`src/rtl/note_player.sv`:
```
// Note sequencer consumer: requests a note with a next pulse, plays it as a square
// wave for its decoded length, keeps a short silent gap, then requests the following note.
module note_player #(
  parameter int CLK_HZ        = 50_000_000,
  parameter int UNIT_CYCLES   = 5_000_000,
  parameter int GAP_CYCLES    = 250_000,
  parameter int SETTLE_CYCLES = 2
) (
  input  logic       clk,
  input  logic       rst_n,
  input  logic       en,
  input  logic       stop,
  input  logic [3:0] note_in,
  input  logic [1:0] length_in,
  output logic       next,
  output logic       finish,
  output logic       tone,
  output logic       busy,
  output logic [3:0] cur_note
);

  localparam int HALF_C = CLK_HZ / (2 * 262);
  localparam int HALF_D = CLK_HZ / (2 * 294);
  localparam int HALF_E = CLK_HZ / (2 * 330);
  localparam int HALF_F = CLK_HZ / (2 * 349);
  localparam int HALF_G = CLK_HZ / (2 * 392);
  localparam int HALF_A = CLK_HZ / (2 * 440);
  localparam int HALF_B = CLK_HZ / (2 * 494);
  localparam int HP_W   = $clog2(HALF_C + 1);
  localparam int CNT_W  = $clog2(4 * UNIT_CYCLES + 1);

  typedef enum logic [1:0] {IDLE, SETTLE, PLAY, GAP} state_t;

  state_t            state;
  logic [CNT_W-1:0]  cnt;
  logic [HP_W-1:0]   hp_cnt;
  logic [HP_W-1:0]   half;

  // A half-period of zero marks a rest: the tone generator never runs.
  function automatic logic [HP_W-1:0] half_period(input logic [3:0] code);
    logic [HP_W-1:0] h;
    case (code)
      4'b0001:          h = HP_W'(HALF_C);
      4'b0010:          h = HP_W'(HALF_D);
      4'b0100:          h = HP_W'(HALF_E);
      4'b0101:          h = HP_W'(HALF_F);
      4'b0110:          h = HP_W'(HALF_G);
      4'b1000:          h = HP_W'(HALF_A);
      4'b0111, 4'b0011: h = HP_W'(HALF_B);
      default:          h = '0;
    endcase
    return h;
  endfunction

  // Audible part of the note; the gap takes the remainder of the last unit.
  function automatic logic [CNT_W-1:0] play_len(input logic [1:0] len);
    return CNT_W'((int'(len) + 1) * UNIT_CYCLES - GAP_CYCLES - 1);
  endfunction

  always_ff @(posedge clk or negedge rst_n) begin
    if (!rst_n) begin
      state    <= IDLE;
      cnt      <= '0;
      hp_cnt   <= '0;
      half     <= '0;
      next     <= 1'b0;
      finish   <= 1'b0;
      tone     <= 1'b0;
      busy     <= 1'b0;
      cur_note <= 4'd0;
    end else begin
      next   <= 1'b0;
      finish <= 1'b0;
      if (stop && state != IDLE) begin
        state    <= IDLE;
        cnt      <= '0;
        hp_cnt   <= '0;
        tone     <= 1'b0;
        busy     <= 1'b0;
        finish   <= 1'b1;
        cur_note <= 4'd0;
      end else begin
        case (state)
          IDLE: begin
            if (en && !stop) begin
              next  <= 1'b1;
              busy  <= 1'b1;
              cnt   <= CNT_W'(SETTLE_CYCLES - 1);
              state <= SETTLE;
            end
          end
          SETTLE: begin
            tone <= 1'b0;
            if (cnt == '0) begin
              cur_note <= note_in;
              half     <= half_period(note_in);
              hp_cnt   <= half_period(note_in) - 1'b1;
              cnt      <= play_len(length_in);
              state    <= PLAY;
            end else begin
              cnt <= cnt - 1'b1;
            end
          end
          PLAY: begin
            if (half != '0) begin
              if (hp_cnt == '0) begin
                tone   <= ~tone;
                hp_cnt <= half - 1'b1;
              end else begin
                hp_cnt <= hp_cnt - 1'b1;
              end
            end
            // The last-assigned tone wins, so the gap always starts silent.
            if (cnt == '0) begin
              tone  <= 1'b0;
              cnt   <= CNT_W'(GAP_CYCLES - 1);
              state <= GAP;
            end else begin
              cnt <= cnt - 1'b1;
            end
          end
          GAP: begin
            tone <= 1'b0;
            if (cnt == '0) begin
              if (en) begin
                next  <= 1'b1;
                cnt   <= CNT_W'(SETTLE_CYCLES - 1);
                state <= SETTLE;
              end else begin
                busy     <= 1'b0;
                cur_note <= 4'd0;
                state    <= IDLE;
              end
            end else begin
              cnt <= cnt - 1'b1;
            end
          end
          default: state <= IDLE;
        endcase
      end
    end
  end

endmodule
```
`config.mk`:
```
export PLATFORM = asap7
export DESIGN_NAME = note_player
export DESIGN_NICKNAME = d
export VERILOG_FILES = /design/src/rtl/note_player.sv
export SDC_FILE = /design/constraint.sdc
export NUM_CORES = 1
export LEC_CHECK = 0
export ABC_AREA = 1
export BUFFER_PORTS_ARGS = -buffer_cell BUFx2_ASAP7_75t_R
export CAP_MARGIN = 20
export CELL_PAD_IN_SITES_DETAIL_PLACEMENT = 0
export CELL_PAD_IN_SITES_GLOBAL_PLACEMENT = 1
export CORE_ASPECT_RATIO = 0.5
export CORE_MARGIN = 1.5
export CORE_UTILIZATION = 51
export CORNER = BC
export DETAILED_ROUTE_END_ITERATION = 8
export GPL_ROUTABILITY_DRIVEN = 0
export MAX_ROUTING_LAYER = M5
export PLACE_DENSITY = 0.95
export SLEW_MARGIN = 40
export SYNTH_ARGS = -nofsm -noshare
export SYNTH_HDL_FRONTEND = slang
export SYNTH_SLANG_ARGS = --single-unit
```
`constraint.sdc`:
```
# times in ps, capacitances in fF
create_clock -name clk -period 300 [get_ports clk]
set_clock_uncertainty 15 [all_clocks]
set_input_delay 45 -clock clk [delete_from_list [all_inputs] [get_ports clk]]
set_output_delay 45 -clock clk [all_outputs]
set_load 2 [all_outputs]
```
==> results.yml, run 1 <==
placed_design:
  port_buffers: 17
  dp_hpwl_um: 1270
setup_path:
  critical-path-slowest-cell: "DFFASRHQNx1"
  reg2regPathDepth: 12
  worst_ep_required_time_ps: 320
  rrSetupSlack_ps: 12
  worst-path-stages: 12
  rr_endpoint: "hp_cnt[10]"
  setup.worst_path.start_class: "flop"
  critical_path.endpoint: "hp_cnt[10]"
  peak_fanout_along_the_critical_path: 10
  timing.rr.start: "state[0]"
  timing.critical_path.cells: "INVx8 -> NOR2x2 -> INVx4 -> AND2x2 -> INVx1 -> OAI21x1 -> NOR2x2 -> NAND2x2 -> NOR2x2 -> AOI21x1 -> OAI21x1 -> NAND2x2"
  path_common_cell: "NOR2x2"
  worst_path_dominant_cell_family: "simple AND/OR/NAND/NOR gates"
  criticalPathCategory: "flop to flop"
  timing.critical_path.from: "state[0]"
  critical_path.endpoint_type: "flop"
  cp_num_buf_inv: 3
  cp_data_arrival_time_ps: 308
  critPathMaxStageDelay_ps: 65
synthesis:
  synth-compound-area-share_pct: 23.2
  synthXorXnorAreaFrac_pct: 3.60
  synth_comb_area_leader: "simple AND/OR/NAND/NOR gates"
  postSynthCellCount: 643
  synth-adder-area-share_pct: 0
  synthDistinctLibCells: 44
  synth-simple-area-share_pct: 33.6
  synth_seq_area_share_pct: 31.4
  ys_ff_latch: 67
  yosys_warnings: 1
  avgSynthCellArea_um2: 0.126
  syn_area_um2: 80.9
clocking:
  path_clk_slew_ps: 19
  cts-root-buf: "BUFx4"
  clock_tree_from_tritoncts: "done"
  max-clock-path-buffers: 2
  cts_inserted_buffers: 9
  numClockSinks: 67
  ctsHtreeMaxLevel: 3
  post_cts_resize_count: 0
  worst_skew_pair.late_latency_ps: 48
sta:
  slew_viols_final: 0
  period_needed_ps: 288
  finalHoldViolCount: 0
  grt_setup_unrepaired: "no"
  max_freq_mhz: 3470
  setup_viol: 0
  slew_headroom_pct: 62.0
  totalNegativeSetupSlack_ps: 0
  actual_transition_at_the_worst_max_transition_pin_ps: 121
  fraction_of_the_cycle_the_final_worst_path_needs_pct: 96.1
drt:
  route.detailed.drc: 0
  dr.pass1.iters: 4
  totalWireLength_um: 1630
  final_antenna_net_count: 0
  drt_first_iter_violations: 137
  vias: 5857
  wire_per_inst_um: 1.93
  viasPerCell: 6.96
cells_and_area:
  drive_gt1_share_pct: 24.3
  footprint_of_the_flip_flops_and_latches_um2: 25.4
  finalNetCount: 782
  multiInputGateArea_um2: 48.9
  layout-area-overhead-vs-synth_pct: 13.5
  final.fill_count: 822
  num_antenna_cells: 0
global_routing:
  grt_pass1_wl_um: 2670
  grt_start_max_net_pins: 68
  first_global_vias: 5542
  global_route.usage.total_pct: 10.8
  grt_remaining_overflow: 0
die:
  core.rowCount: 32
  design.portCount: 18
  chipHeight_um: 11.9
  fp.coreArea_um2: 153
  die-width_um: 20.8
  dieArea_um2: 248
  start_util_pct: 52.7
flow_run:
  drv.max_cap_violation_count: 0
power:
  peakVddDrop_mv: 6.54
  power.static_leakage_nw: 51.4
  power.density_cell_area_mw_per_mm2: 27700
  report.power.total_mw: 2.55
hold_path:
  worst_min_delay_path_category: "primary input to asynchronous set/reset pin"
run_status:
  status: "finished, final reports clean"
worst min path at each step:
stage | start | to | cells past startpoint
global route | stop | busy | 3
CTS | length_in[1] | cnt[21] | 3
detailed placement | cnt[2] | cnt[2] | 1
global placement | cnt[2] | cnt[2] | 1
floorplan | rst_n | busy | 0
finish | rst_n | hp_cnt[11] | 3
per-stage QoR:
stage	area, um2	setup slack [ps]	cells	util, %	hold WS [ps]
finish	91.8	11.6	841	59.8	7.14
global route	91.8	1.34	841	59.8	7.10
CTS	91.0	7.97	833	59.3	0.584
detailed placement	88.9	9.83	815	57.9	25.0
global placement	88.9	11.7	815	57.9	24.4
floorplan	83.8	32.5	709	-	13.1
flip-flops by register name, summed over array words and instances, names as in the netlist:
| register | cells |
|---|---|
| busy | 1 |
| cnt | 25 |
| cur_note | 4 |
| finish | 1 |
| half | 15 |
| hp_cnt | 17 |
| next | 1 |
| state | 2 |
| tone | 1 |
routing by layer:
metal  global-route usage (%)  vias to the layer above  routed length (um)  part of all wire, %
M6                          -                        0                   0                    0
M2                       18.6                     3285                 617                   38
M4                       1.52                       33                 120                  7.4
M5                       1.36                        0                  31                  1.9
M3                       18.2                      270                 858                   53
M1                          -                     2269                   -                    -
M7                          -                        -                   0                    0
cell type report:
cell class | instances | share of cell area [%]
inverters | 99 | 5.05
well taps | 64 | 2.03
flip-flops and latches | 67 | 27.7
clock buffers | 16 | 2.13
tie cells | 67 | 3.19
repair buffers | 70 | 6.73
multi-input cells | 458 | 53.2
synth_stat cells, drive strengths merged:
cell       count  share of area, %
OAI21         56               8.1
AOI21         39               5.6
AND5           1              0.14
BUF           18               2.4
TIEHI          1             0.054
OR3            2              0.22
OA211          3              0.43
AND4           6              0.77
OAI22         11               2.0
AO32           1              0.14
AOI22          3              0.54
AND2          18               2.1
NOR3           4              0.95
NAND3         11               2.3
AND3          35               3.9
NOR2          83                10
NAND2         98                12
DFFASRHQN     67                31
OR5            1              0.14
XNOR2          3              0.59
OR4            3              0.38
OA21          13               1.6
XOR2          15               3.0
AO21          38               4.1
INV           99               5.7
AO22           4              0.65
OR2           10               1.1
worst reg2reg max path, stage delays in order, from the launching register on:
cell and delay, ps:
DFFASRHQNx1 65, INVx8 16, NOR2x2 22, INVx4 24, AND2x2 25, INVx1 9
OAI21x1 10, NOR2x2 16, NAND2x2 17, NOR2x2 21, AOI21x1 15, OAI21x1 12
NAND2x2 10
logic make-up (layout without fill, tap and decap cells):
family,after synthesis,after routing
and+or+nand+nor,272,272
AOI/OAI and AO/OA,168,168
buffers and inverters,117,185
DFF,67,67
xor gates and xnor gates,18,18
other,1,67
repair_timing:
action	in CTS	in global routing
hold endpoints to repair	4	1
setup buffers	0	7
endpoints found under the setup margin	0	3
hold buffers	2	1
layout by cell type (no fill, tap or decap), drive strengths merged, types with 18 or more instances in the layout:
| cell | instances |
|---|---|
| DFFASRHQN | 67 |
| AND2 | 18 |
| INV | 99 |
| NAND2 | 98 |
| OAI21 | 56 |
| BUF | 86 |
| NOR2 | 83 |
| AOI21 | 39 |
| TIEHI | 67 |
| AO21 | 38 |
| AND3 | 35 |
power breakdown:
group	leakage, nW	switching, mW	total, mW	internal, mW
clock	1.58	0.122	0.280	0.158
combinational	42.7	1.03	1.71	0.687
sequential	7.14	0.0981	0.553	0.455
(Power assumes the default switching activity.)
==> inputs of run 2 (changes only) <==
PLACE_DENSITY = 0.9   (was 0.95)
clock period = 310 ps   (was 300 ps; I/O delays follow)
==> run 2 against run 1 <==
Via count decreased by 1.5%; first-iteration DRC count decreased by 31%; combinational power decreased by 6%; critical path depth increased by 1; core utilization decreased by 1.1 points; wire length unchanged; total power decreased by 4.7%; global-route usage increased by 0.064 points; setup slack improved by 6.4 ps; design area decreased by 1.9%.
==> results.yml, run 2 (synthesis results as in run 1) <==
run_status:
  status: "finished, final reports clean"
clocking:
  cts_inserted_buffers: 9
  ctsHtreeMaxLevel: 3
  worst_skew_pair.late_latency_ps: 48
  numClockSinks: 67
  cts-hold-fix-buffers: 1
  post_cts_setup_buffer_count: 0
  max-clock-path-buffers: 2
  path_clk_slew_ps: 18
  clock_tree_from_tritoncts: "done"
  post_cts_resize_count: 0
  cts-root-buf: "BUFx4"
cells_and_area:
  layout-area-overhead-vs-synth_pct: 11.4
  layout_common_cells: "INVx1, NAND2x1, NOR2x1, DFFASRHQNx1, TIEHIx1"
  final.fill_count: 865
  drive_gt1_share_pct: 22.7
  register_with_the_highest_flop_count: "cnt"
  finalNetCount: 766
  largest_reg_flops: 25
  finalNonFillerCells: 825
  reg_top3: "cnt: 25 flops, hp_cnt: 17 flops, half: 15 flops"
  num_antenna_cells: 0
  final_common_cell: "INVx1"
setup_path:
  critical_path.endpoint_type: "flop"
  critical-path-slowest-cell: "DFFASRHQNx1"
  criticalPathCategory: "flop to flop"
  timing.critical_path.cells: "NAND2x1 -> NOR2x1 -> NAND3x1 -> NOR2x2 -> NAND2x1 -> AOI21x1 -> NOR2x2 -> NAND2x1 -> NOR2x2 -> INVx1 -> NOR2x1 -> NOR2x1 -> OAI21x1"
  worst-path-stages: 13
  critPathMaxStageDelay_ps: 55
  peak_fanout_along_the_critical_path: 15
  cp_data_arrival_time_ps: 310
  reg2regPathDepth: 13
  critical_path.endpoint: "hp_cnt[16]"
  timing.critical_path.from: "hp_cnt[9]"
  setup.worst_path.start_class: "flop"
  worst_ep_required_time_ps: 328
  cp_num_buf_inv: 1
  timing.rr.start: "hp_cnt[9]"
  rrSetupSlack_ps: 18
  worst_path_dominant_cell_family: "simple AND/OR/NAND/NOR gates"
  rr_endpoint: "hp_cnt[16]"
flow_run:
  drv.max_cap_violation_count: 0
power:
  power.static_leakage_nw: 49.0
  power.density_cell_area_mw_per_mm2: 26900
  peakVddDrop_mv: 6.66
  report.power.total_mw: 2.43
sta:
  slew_viols_final: 0
  max_freq_mhz: 3420
  fraction_of_the_cycle_the_final_worst_path_needs_pct: 94.2
  slew_headroom_pct: 58.9
  actual_transition_at_the_worst_max_transition_pin_ps: 132
  finalHoldViolCount: 0
  setup_viol: 0
  period_needed_ps: 292
  grt_setup_unrepaired: "no"
  totalNegativeSetupSlack_ps: 0
  min_hold_slack_ps: 3.47
placed_design:
  dp_hpwl_um: 1300
  post-place-cells: 808
  port_buffers: 17
global_routing:
  grt_start_max_net_pins: 34
  global_route.usage.total_pct: 10.8
  grt_remaining_overflow: 0
  grt_pass1_wl_um: 2650
  first_global_vias: 5391
drt:
  dr.pass1.iters: 2
  route.detailed.drc: 0
  totalWireLength_um: 1630
  viasPerCell: 7.00
  drt_first_iter_violations: 94
  wire_per_inst_um: 1.97
  routed_wl_m4_um: 140
  wl_m3_um: 846
  final_antenna_net_count: 0
  vias: 5772
  wl_m2_um: 605
die:
  die-width_um: 20.8
  design.portCount: 18
  start_util_pct: 52.7
  core.rowCount: 32
  dieArea_um2: 248
  chipHeight_um: 11.9
  fp.coreArea_um2: 153
hold_path:
  worst_min_delay_path_category: "primary input to asynchronous set/reset pin"
-- run 2: final cells by class --
cell class	count	area [um2]	area share (%)
tie cells	67	2.93	3.25
repair buffers	54	4.46	4.95
clock buffers	16	1.95	2.17
flip-flops and latches	67	25.4	28.2
multi-input cells	458	48.9	54.2
well taps	64	1.87	2.07
inverters	99	4.64	5.14
-- run 2: stage by stage --
step | cell area, um2 | util (%) | worst slack, ps
after floorplan | 83.8 | - | 42.5
after global placement | 88.1 | 57.4 | 22.9
after detailed placement | 88.1 | 57.4 | 21.0
after CTS | 90.1 | 58.7 | 19.4
after global routing | 90.1 | 58.7 | 4.29
final | 90.1 | 58.7 | 18.0
-- run 2: worst min-delay path by stage --
stage	start	endpoint	depth (start not counted)
finish	rst_n	half[13]	1
global route	length_in[1]	cnt[21]	3
CTS	length_in[1]	cnt[21]	3
detailed placement	cnt[2]	cnt[2]	1
global placement	cnt[2]	cnt[2]	1
floorplan	rst_n	busy	0
-- run 2: worst register-to-register path, delay by kind of cell, from the launching register on --
kind	cells	stage delay [ps]
compound gates	2	30
flops	1	55
simple gates	10	170
buf+inv	1	8
-- run 2: report_power, final --
part	switching, mW	internal, mW
clock network	0.115	0.153
logic	0.974	0.641
registers	0.102	0.440
total	1.19	1.23
-- run 2: routing by layer --
layer / global-route usage [%] / share of wire (%) / vias up
M2: 18.9 / 37 / 3216
M7: - / 0 / -
M5: 1.55 / 2.0 / 0
M1: - / - / 2237
M6: - / 0 / 0
M4: 1.61 / 8.6 / 27
M3: 18.0 / 52 / 292
==> inputs of run 3 (changes only) <==
ABC_AREA = not set   (was 1)
PLACE_DENSITY = 0.89   (was 0.9)
==> run 3 against run 2 <==
The flow now finishes with violations (hold timing); first-iteration DRC count is 28% higher; design area shrank 12%; die area fell by 9.2%; largest cell class unchanged.
==> results.yml, run 3 <==
clocking:
  cts-root-buf: "BUFx4"
  max-clock-path-buffers: 2
  post_cts_setup_buffer_count: 0
  clock_tree_from_tritoncts: "done"
  ctsHtreeMaxLevel: 3
  post_cts_resize_count: 0
  path_clk_slew_ps: 17
  cts-hold-fix-buffers: 0
  numClockSinks: 67
  worst_skew_pair.late_latency_ps: 48
  cts_inserted_buffers: 9
sta:
  worst_slack_ps: 11.7
  finalHoldViolCount: 3
  fraction_of_the_cycle_the_final_worst_path_needs_pct: 96.2
  actual_transition_at_the_worst_max_transition_pin_ps: 129
  max_freq_mhz: 3350
  grt_setup_unrepaired: "no"
  slew_headroom_pct: 59.7
  slew_viols_final: 0
  min_hold_slack_ps: -3.69
  totalNegativeSetupSlack_ps: 0
  period_needed_ps: 298
  setup_viol: 0
drt:
  viasPerCell: 8.00
  totalWireLength_um: 1500
  vias: 5432
  wire_per_inst_um: 2.21
  dr.pass1.iters: 4
  route.detailed.drc: 0
  final_antenna_net_count: 0
  drt_first_iter_violations: 120
die:
  start_util_pct: 52.8
  core.rowCount: 30
  dieArea_um2: 225
  die-width_um: 19.8
  chipHeight_um: 11.4
  fp.coreArea_um2: 136
  design.portCount: 18
placed_design:
  place_ws_ps: 14.4
  place_area_um2: 77.5
  dp_hpwl_um: 1130
  port_buffers: 17
synthesis:
  synth_seq_area_share_pct: 35.4
  synthMostInstantiatedCell: "DFFASRHQNx1"
  synthDistinctLibCells: 46
  synth.top_cell.area_share_pct: 35.4
  ys_ff_latch: 67
  synth_common_cells: "DFFASRHQNx1, AO21x1, INVx1, AND3x1, NAND2x1"
  avgSynthCellArea_um2: 0.138
  syn_area_um2: 71.6
  synth_top_cell_by_area: "DFFASRHQNx1"
  yosys_warnings: 1
  asyncSetResetFlopFracSynth_pct: 100
  postSynth.topFlopCell: "DFFASRHQNx1"
  postSynthCellCount: 518
  netlist_top_cells_area: "DFFASRHQNx1, AO21x1, OAI22x1, AND3x1, NAND2x1"
run_status:
  violations: "hold timing"
  status: "finished with violations"
cells_and_area:
  stdcell_area_um2: 79.4
  register_with_the_highest_flop_count: "cnt"
  reg_top3: "cnt: 25 flops, hp_cnt: 17 flops, half: 15 flops"
  final.fill_count: 722
  layout_common_cells: "DFFASRHQNx1, TIEHIx1, AO21x1, INVx1, AND3x1"
  layout-area-overhead-vs-synth_pct: 10.8
  finalNetCount: 624
  num_antenna_cells: 0
  drive_gt1_share_pct: 26.5
  largest_reg_flops: 25
  utilization_pct: 58.5
hold_path:
  worst_min_delay_path_category: "primary input to asynchronous set/reset pin"
setup_path:
  cp_data_arrival_time_ps: 317
  setup.worst_path.start_class: "flop"
  worst_ep_required_time_ps: 329
  critPathMaxStageDelay_ps: 51
  cp_num_buf_inv: 1
  peak_fanout_along_the_critical_path: 9
  timing.critical_path.cells: "AND3x1 -> AND5x2 -> BUFx6f -> AOI21x1 -> AO22x1 -> AND4x1 -> AND4x2 -> AND5x1 -> AO221x2"
  critical_path.endpoint_type: "flop"
  critical-path-slowest-cell: "DFFASRHQNx1"
  worst_path_dominant_cell_family: "simple AND/OR/NAND/NOR gates"
  criticalPathCategory: "flop to flop"
global_routing:
  grt_use_m3_pct: 17.1
  grt_start_max_net_pins: 36
  grt_remaining_overflow: 0
  gr-usage-m2_pct: 19.5
  grt-busiest-layer: "M2"
  global_route.usage.total_pct: 10.8
  first_global_vias: 4803
  grt_util_m4_pct: 1.87
  grt_pass1_wl_um: 2390
flow_run:
  drv.max_cap_violation_count: 0
power:
  report.power.total_mw: 2.33
  power.density_cell_area_mw_per_mm2: 29300
  peakVddDrop_mv: 7.67
  power.static_leakage_nw: 41.9
==> run 3: changes by cell type after synthesis, moves of 12 or more <==
cell / delta
AND4x1: +16
AO21x1: +16
AOI21x1: -20
INVx1: -38
NAND2x1: -53
NAND2x2: -12
NOR2x1: -59
NOR2x2: -14
OAI21x1: -39
OAI22x1: +13
==> run 3: cells by family (layout without fill, tap and decap cells) <==
family	count (synthesis)	count (layout)	share of synthesized area, %
compound gates	178	178	28.9
other cells	1	67	0.0611
simple gates	169	169	23.5
buf+inv	83	118	7.59
flops	67	67	35.4
xor+xnor	20	20	4.48
==> run 3: path summary, 6_finish.rpt <==
kind	depth (start not counted)	slack [ps]	to	from
max	9	12	hp_cnt[16]	hp_cnt[14]
min	1	-4	cnt[21]	rst_n
max reg2reg	9	12	hp_cnt[16]	hp_cnt[14]
min reg2reg	1	23	cur_note[2]	cur_note[2]
max in group asynchronous	2	217	hp_cnt[5]	rst_n
min in group clk	3	12	cnt[21]	length_in[1]
==> run 3: routing by layer <==
layer / wire length (um) / vias to the layer above / share of wire [%]
M1: - / 2005 / -
M2: 578 / 3063 / 38
M3: 752 / 325 / 50
M4: 141 / 39 / 9.4
M5: 30 / 0 / 2.0
M6: 0 / 0 / 0
M7: 0 / - / 0
==> run 3: power by group <==
group / switching (mW) / internal, mW
combinational: 0.795 / 0.698
sequential: 0.123 / 0.454
clock: 0.123 / 0.136
==> run 3: area by class of cell <==
cell class / count / area (um2) / area share (%)
multi-input cells: 367 / 40.8 / 51.4
flip-flops and latches: 67 / 25.4 / 32.0
inverters: 53 / 2.35 / 2.96
tie cells: 67 / 2.93 / 3.69
clock buffers: 13 / 1.63 / 2.06
well taps: 60 / 1.75 / 2.20
repair buffers: 49 / 4.33 / 5.46
clock inverters: 3 / 0.219 / 0.276
==> run 3: per-stage QoR <==
| step | std cells | hold WS, ps |
|---|---|---|
| after floorplan | 584 | 14.6 |
| after global placement | 663 | 22.8 |
| after detailed placement | 663 | 23.1 |
| after CTS | 679 | 2.05 |
| after global routing | 679 | 2.75 |
| final | 679 | -3.69 |
==> run 3: worst register-to-register path: cells and delay by family, from the launching register on <==
family	cells	stage delay, ps
AND/OR/NAND/NOR	5	145
AO/OA/AOI/OAI	3	54
flip-flops	1	51
buffers and inverters	1	21
